==> src/rtl/id_ex_stage.sv <==
// ID/EX pipeline register for the 5-stage RV32I core.
// Detects load-use hazards, stalls the front end and injects bubbles; kills ID on a taken branch.
module id_ex_stage #(
  parameter int XLEN   = 32,
  parameter int CTRL_W = 8,
  parameter int CNT_W  = 16
) (
  input  logic              CLK,
  input  logic              RST,
  input  logic              stall_ext,
  input  logic              flush,
  input  logic              valid_ID,
  input  logic [XLEN-1:0]   PC_ID,
  input  logic [XLEN-1:0]   RD1_ID,
  input  logic [XLEN-1:0]   RD2_ID,
  input  logic [XLEN-1:0]   IMM_ID,
  input  logic [4:0]        RS1_ID,
  input  logic [4:0]        RS2_ID,
  input  logic [4:0]        RD_ID,
  input  logic              useRS1_ID,
  input  logic              useRS2_ID,
  input  logic [CTRL_W-1:0] ctrl_ID,
  output logic              valid_EX,
  output logic [XLEN-1:0]   PC_EX,
  output logic [XLEN-1:0]   RD1_EX,
  output logic [XLEN-1:0]   RD2_EX,
  output logic [XLEN-1:0]   IMM_EX,
  output logic [4:0]        RS1_EX,
  output logic [4:0]        RS2_EX,
  output logic [4:0]        RD_EX,
  output logic [CTRL_W-1:0] ctrl_EX,
  output logic              regWrite_EX,
  output logic              memRead_EX,
  output logic              PCWrite,
  output logic              IFIDWrite,
  output logic [CNT_W-1:0]  bubble_cnt
);

  logic hz;
  logic rs1_match;
  logic rs2_match;

  assign regWrite_EX = ctrl_EX[0] & valid_EX;
  assign memRead_EX  = ctrl_EX[1] & valid_EX;

  // A load writing x0 never produces a value, so it can never be a hazard.
  assign rs1_match = useRS1_ID && (RS1_ID == RD_EX);
  assign rs2_match = useRS2_ID && (RS2_ID == RD_EX);
  assign hz        = memRead_EX && (RD_EX != 5'd0) && valid_ID && !flush
                     && (rs1_match || rs2_match);

  assign PCWrite   = ~(hz | stall_ext);
  assign IFIDWrite = ~(hz | stall_ext);

  always_ff @(posedge CLK) begin
    if (RST) begin
      valid_EX   <= 1'b0;
      PC_EX      <= '0;
      RD1_EX     <= '0;
      RD2_EX     <= '0;
      IMM_EX     <= '0;
      RS1_EX     <= '0;
      RS2_EX     <= '0;
      RD_EX      <= '0;
      ctrl_EX    <= '0;
      bubble_cnt <= '0;
    end else if (!stall_ext) begin
      if (flush || hz) begin
        // Bubble: zeroed control keeps it from retriggering hazards or forwarding.
        valid_EX <= 1'b0;
        PC_EX    <= '0;
        RD1_EX   <= '0;
        RD2_EX   <= '0;
        IMM_EX   <= '0;
        RS1_EX   <= '0;
        RS2_EX   <= '0;
        RD_EX    <= '0;
        ctrl_EX  <= '0;
        if (hz && (bubble_cnt != {CNT_W{1'b1}})) begin
          bubble_cnt <= bubble_cnt + 1'b1;
        end
      end else begin
        valid_EX <= valid_ID;
        PC_EX    <= PC_ID;
        RD1_EX   <= RD1_ID;
        RD2_EX   <= RD2_ID;
        IMM_EX   <= IMM_ID;
        RS1_EX   <= RS1_ID;
        RS2_EX   <= RS2_ID;
        RD_EX    <= RD_ID;
        ctrl_EX  <= valid_ID ? ctrl_ID : '0;
      end
    end
  end

endmodule
==> config.mk <==
export PLATFORM = ihp-sg13g2
export DESIGN_NAME = id_ex_stage
export DESIGN_NICKNAME = d
export VERILOG_FILES = /design/src/rtl/id_ex_stage.sv
export SDC_FILE = /design/constraint.sdc
export NUM_CORES = 1
export LEC_CHECK = 0
export ABC_AREA = 0
export BUFFER_PORTS_ARGS = -buffer_cell sg13g2_buf_1
export CAP_MARGIN = 5
export CORE_MARGIN = 20
export CORE_UTILIZATION = 40
export DETAILED_ROUTE_END_ITERATION = 6
export PLACE_DENSITY_LB_ADDON = 0.25
export SYNTH_ARGS = -nofsm -noshare
export SYNTH_HDL_FRONTEND = slang
export SYNTH_SLANG_ARGS = --single-unit
==> constraint.sdc <==
create_clock -name CLK -period 3.4 [get_ports CLK]
set_input_delay 0.51 -clock CLK [delete_from_list [all_inputs] [get_ports CLK]]
set_output_delay 0.51 -clock CLK [all_outputs]
set_load 0.005 [all_outputs]
==> results of run 1 <==
[kinds of logic (layout without fill, tap and decap cells)]
kind of cell / Yosys count / after routing / share of synthesized area [%]
muxes: 12 / 12 / 1.63
and+or+nand+nor: 237 / 237 / 14.3
other: 1 / 168 / 0.0544
xor gates and xnor gates: 10 / 10 / 1.09
AOI/OAI and AO/OA: 163 / 163 / 11.2
DFF: 168 / 168 / 61.7
buffers and inverters: 197 / 601 / 10.1
[registers in the layout, indices dropped and copies added, names as in the netlist]
| register | count |
|---|---|
| IMM_EX | 32 |
| PC_EX | 32 |
| RD1_EX | 32 |
| RD2_EX | 32 |
| bubble_cnt | 16 |
| ctrl_EX | 8 |
| RD_EX | 5 |
| RS1_EX | 5 |
| RS2_EX | 5 |
| valid_EX | 1 |
[cell usage in the layout, fill, tap and decap left out]
cell and n:
nor4_2 3, dfrbpq_1 168, inv_1 161, nand4_1 7
nor4_1 2, a21oi_1 4, buf_8 33, xor2_1 8
nor2_1 16, nor3_1 12, tiehi 168, a22oi_1 1
or4_1 2, buf_1 391, nor2_2 1, a21o_1 1
nand3_1 4, and4_1 2, or2_1 2, and3_1 1
nor2b_1 12, o21ai_1 156, or3_1 2, nand2_1 165
mux2_1 12, xnor2_1 2, a221oi_1 1, and2_1 6
buf_16 16
[where the power goes]
group | internal (mW) | switching (mW)
sequential | 2.76 | 0.0230
combinational | 0.0807 | 0.136
clock | 1.40 | 0.651
[critical path, cell delays in order (launching register included)]
cell      delay (ns)
dfrbpq_1        0.28
xor2_1          0.12
nor4_1          0.28
a22oi_1         0.28
o21ai_1         0.57
buf_1           0.30
buf_1           0.22
o21ai_1         0.09
[cell usage after synthesis]
cell type  instances  area (µm²)
dfrbpq_1         168        8230
nand2_1          165        1200
o21ai_1          156        1420
inv_1            153         833
buf_1             21         152
nor2_1            16         116
mux2_1            12         218
nor2b_1           12         109
nor3_1            12         109
buf_2             11        99.8
buf_8              9         212
xor2_1             8         116
nand4_1            7        76.2
and2_1             6        54.4
a21oi_1            4        36.3
nand3_1            4        36.3
buf_4              3        43.5
nor4_2             3        65.3
and4_1             2        29.0
nor4_1             2        21.8
or2_1              2        18.1
or3_1              2        25.4
or4_1              2        29.0
xnor2_1            2        29.0
a21o_1             1        12.7
a221oi_1           1        14.5
a22oi_1            1        10.8
and3_1             1        12.7
nor2_2             1        10.9
tiehi              1        7.26
[through the flow]
| stage | hold slack, ns | setup WS (ns) |
|---|---|---|
| global route | 0.278 | 0.859 |
| finish | 0.279 | 1.13 |
| CTS | 0.281 | 1.01 |
| detailed placement | 0.274 | 0.726 |
| floorplan | 0.270 | 1.67 |
| global placement | 0.268 | 0.949 |
[path summary, 6_finish.rpt]
| check | cells past startpoint | from | endpoint |
|---|---|---|---|
| worst min register to register | 2 | RD2_EX[22] | RD2_EX[22] |
| worst max-delay path | 7 | RD_EX[3] | PC_EX[18] |
| worst min-delay path | 2 | RD2_EX[22] | RD2_EX[22] |
| worst max register to register | 7 | RD_EX[3] | PC_EX[18] |
[area by class of cell]
type / instances / area [µm²] / share of cell area (%)
Sequential cell: 168 / 8230 / 44.7
Multi-Input combinational cell: 422 / 3760 / 20.4
Timing Repair Buffer: 391 / 2840 / 15.4
Clock buffer: 49 / 1500 / 8.16
Tie cell: 168 / 1220 / 6.62
Inverter: 153 / 833 / 4.52
Clock inverter: 8 / 43.5 / 0.236
[metal layers]
| metal | vias up | track usage, % | part of all wire [%] |
|---|---|---|---|
| Metal5 | - | 0 | 0 |
| Metal2 | 2866 | 20.2 | 48 |
| Metal1 | 3553 | - | - |
| Metal3 | 85 | 15.5 | 50 |
| Metal4 | 0 | 0 | 1.9 |
==> metrics.txt, run 1 <==
share of post-route cells with drive strength above 1=under 10%; global-route wire length before repair=a little under 50 mm; Worst Hold Class=register to register; Arr. time, crit path=2.51 ns; crit end category=register; clock tree buffer depth=3; Vias/cell=about 4.8; flop2flop setup slack=around 1.1 ns; tap cells=0; register area share after synthesis=61.7%; Core Area=approximately 32000 µm²; initial antenna violation count=0; Max Cap Viol=0; Worst setup SP type=register; Setup Fix Bufs, Post-CTS=0; non-filler cells, final=about 1400; wl on Metal2=around 16 mm; grt ovf=0; GRT Total Usage=8.83%; outcome=complete, but fails checks; RSZ-0062 raised after global routing=false; Post-Route Setup TNS=0 ns; worst setup path class=register to register; synth warn=1; fillcell total=1804; wire per inst=24.3 µm; clock sinks=168; failing checks=fanout limit; Worst-Skew Late Latency=~0.37 ns; TritonCTS buffer count=49; number of DRC markers in iteration 0=231; Fmax achieved=0.441 GHz; PD cells=~270 nW/µm²; fin util=56.9%; ANT nets after route=0; crit path max fanout=8; Area Growth Syn to Fin=38.1%; Post-Layout Inst Area=18400 µm²; Least-Margin Pin Slew=roughly 0.63 ns; Routed WL=33.0 mm; Post-Synthesis Cells=788; Ant. Diodes=0; PnR Total Power=5.05 mW; vias in the first global route=6927; Die Ht=roughly 220 µm; io pins=330; # setup viols final=0; Max Slew Vio Count=0; CTS tree=done; root buffer cell=buf_8; Post-Syn Area=13300 µm²; die width=223 µm; Clock Skew=~0.0056 ns; largest net degree at the start of global routing=17; placed instance area=16900 µm²; Initial Util=~40%; RePlAce Congestion=0.609; DRC violations left=0; drt pass-1 iters=4; Buffers on Ports=329; maximum VDD drop=about 5600 µV; Post-DP HPWL=roughly 28 mm; max-fanout violation count=1; #FFs+latches synth=168; # hold bufs at CTS=0; Avg Cell Area, Syn=16.9 µm²; DR WL Metal4=630 µm; wire length on Metal3=16.5 mm; Critical Path RT=3.65 ns; Final period util=66.7%; Placed Instances=between 1000 and 1500; PostCTS Resize Cnt=0; die area=49600 µm²; Slew HR=74.9%; routed vias=6504; htree depth=5; row count=47; leakage power=963 nW; Worst-path clk slew=approximately 0.030 ns; Yosys cell types=30; Final Hold Viols=0; Final #Nets=1511; crit path time final=2.27 ns
Note: power is estimated with default switching activity, not from simulation.
==> inputs of run 2 (changes only) <==
--- a/config.mk
+++ b/config.mk
@@ -5,7 +5,7 @@
 export SDC_FILE = /design/constraint.sdc
 export NUM_CORES = 1
 export LEC_CHECK = 0
-export ABC_AREA = 0
+export ABC_AREA = 1
 export BUFFER_PORTS_ARGS = -buffer_cell sg13g2_buf_1
 export CAP_MARGIN = 5
 export CORE_MARGIN = 20
==> constraint.sdc (replaced) <==
create_clock -name CLK -period 2.2 [get_ports CLK]
set_input_delay 0.33 -clock CLK [delete_from_list [all_inputs] [get_ports CLK]]
set_output_delay 0.33 -clock CLK [all_outputs]
set_load 0.005 [all_outputs]
==> metrics.txt, run 2 <==
outcome=complete, but fails checks; failing checks=fanout limit; # hold bufs at CTS=0; DRC violations left=0; largest net degree at the start of global routing=17; crit path max fanout=8; worst setup path class=register to register; Ant. Diodes=0; crit end category=register; global-route wire length before repair=56.4 mm; root buffer cell=buf_8; die area=51200 µm²; Worst path most repeated cell=nor3_2; routed vias=7401; Final #Nets=1577; share of post-route cells with drive strength above 1=5.96%; Area Growth Syn to Fin=39.5%; Core Area=33700 µm²; post-synth top area cell=dfrbpq_1; Final Hold Viols=0; wire length on Metal3=17.0 mm; clock sinks=168; max-fanout violation count=1; Routed WL=38.0 mm; fillcell total=1942; Crit path largest cell delay=0.24 ns; tap cells=0; Post-synth top cells=168 x dfrbpq_1, 163 x nand2_1, 158 x nand3_1, 148 x a21oi_1, 66 x buf_1; io pins=330; Placed Instances=around 1400; R2R cell count=12; Final period util=90.6%; Vias/cell=5.19; commonest non-fill, non-tap cells in the layout=441 x buf_1, 168 x dfrbpq_1, 168 x tiehi, 163 x nand2_1, 158 x nand3_1; register area share after synthesis=59.2%; Synth top area share=around three fifths; maximum VDD drop=6840 µV; Post-DP HPWL=31.3 mm; Max Cap Viol=0; ys flop type=dfrbpq_1; DR WL Metal4=~1.5 mm; Arr. time, crit path=2.24 ns; crit path time final=1.99 ns; clock tree buffer depth=3; Die Ht=226 µm; synth warn=1; Initial Util=between 40% and 50%; wire per inst=~27 µm; Max Slew Vio Count=0; Slew HR=83.5%; Worst-path clk slew=0.03 ns; hold-critical path depth=3; Worst Hold Class=primary input to register; PostCTS Resize Cnt=0; Post-Synthesis Cells=826; TritonCTS buffer count=49; ANT nets after route=0; Worst setup SP type=register; Slowest-stage cell, CP=nand4_1; Critical Path RT=2.45 ns; row count=48; Buffers on Ports=between 300 and 400; PD cells=roughly 410 nW/µm²; Yosys cell types=28; non-filler cells, final=1425; Avg Cell Area, Syn=approximately 17 µm²; most common cell after layout, fill and taps aside=buf_1; # setup viols final=0; initial antenna violation count=0; vias in the first global route=7694; number of DRC markers in iteration 0=313; top post-synthesis cells by area=dfrbpq_1 59%, nand3_1 10%, a21oi_1 9.7%, nand2_1 8.5%, buf_1 3.4%; most common cell in the netlist=dfrbpq_1; wl on Metal2=slightly below 20 mm; GRT Total Usage=9.75%; #FFs+latches synth=between 150 and 200; CP Cell Sequence=nand2_2, nor3_2, nand4_1, nor3_2, nand4_1, nor3_2, nand3_1, buf_1, buf_1, nand3_1, nand2_1, nor2_1; die width=between 200 and 250 µm; Least-Margin Pin Slew=between 0.4 and 0.5 ns; RePlAce Congestion=0.596; htree depth=5; Worst-Skew Late Latency=roughly 0.38 ns; drt pass-1 iters=4; Post-Route Setup TNS=0 ns; Clock Skew=0.0106 ns; Post-Syn Area=13900 µm²; CTS tree=done; leakage power=971 nW; Fmax achieved=0.502 GHz; grt ovf=0
[run 2: cell types whose count changed after synthesis, moves of 8 or more]
cell	delta
a21oi_1	+144
mux2_1	-12
o21ai_1	-152
buf_2	-8
xnor2_1	+11
a22oi_1	+8
nor2_2	+16
nor3_1	-11
inv_1	-130
nand3_1	+154
buf_1	+45
buf_8	-8
nor2b_1	-11
[run 2: cell families (layout without fill, tap and decap cells)]
kind of cell    count (synthesis)  count (layout)  synth area share [%]
compound gates                166             166                  11.2
xor+xnor                       16              16                  1.67
buf+inv                        96             528                  5.00
flops                         168             168                  59.2
other cells                     1             168                0.0522
simple gates                  379             379                  22.9
[run 2: metal layers]
layer	GRT usage, %	up-vias	share of wire [%]
Metal1	-	3951	-
Metal2	24.1	3330	51
Metal3	15.4	118	45
Metal4	0.531	2	3.9
Metal5	0	-	0.0079
[run 2: worst paths after layout]
| path | from | endpoint | slack (ns) |
|---|---|---|---|
| hold / removal | RD2_ID[21] | RD2_EX[21] | 0.13 |
| hold reg to reg | PC_EX[6] | PC_EX[6] | 0.30 |
| setup / recovery | bubble_cnt[0] | bubble_cnt[0] | 0.21 |
| setup reg to reg | bubble_cnt[0] | bubble_cnt[0] | 0.21 |
[run 2: critical path, delay by kind of cell, from the launching register on]
family / cells / cell delay (ns)
simple gates: 10 / 1.31
buf+inv: 2 / 0.33
flops: 1 / 0.23
[run 2: through the flow]
step	total power, mW	setup WS (ns)	hold slack (ns)	util, %	instance area (µm²)
global route	8.12	-0.0383	0.0973	57.5	19400
floorplan	4.51	0.604	0.285	-	15100
CTS	7.92	0.167	0.104	57.4	19400
detailed placement	4.73	0.204	0.291	52.8	17800
global placement	4.72	0.295	0.286	52.8	17800
finish	7.88	0.207	0.134	57.5	19400
[run 2: area by class of cell]
class                      instances  area (µm²)  share of cell area (%)
inverter                          25         151                   0.777
clock inverter                     8        43.5                   0.225
sequential                       168        8230                    42.5
timing repair buffer             446        3270                    16.9
tie                              168        1220                    6.29
multi-input combinational        561        4960                    25.6
clock buffer                      49        1500                    7.76
[run 2: report_power, final]
group,switching [mW],internal (mW)
sequential,0.0336,4.26
clock,1.02,2.17
combinational,0.258,0.150
[run 2: timing repair]
action / 4_1_cts / 5_1_grt
setup endpoints to repair: 0 / 8
hold endpoints to repair: 0 / 0
setup buffers: 0 / 3
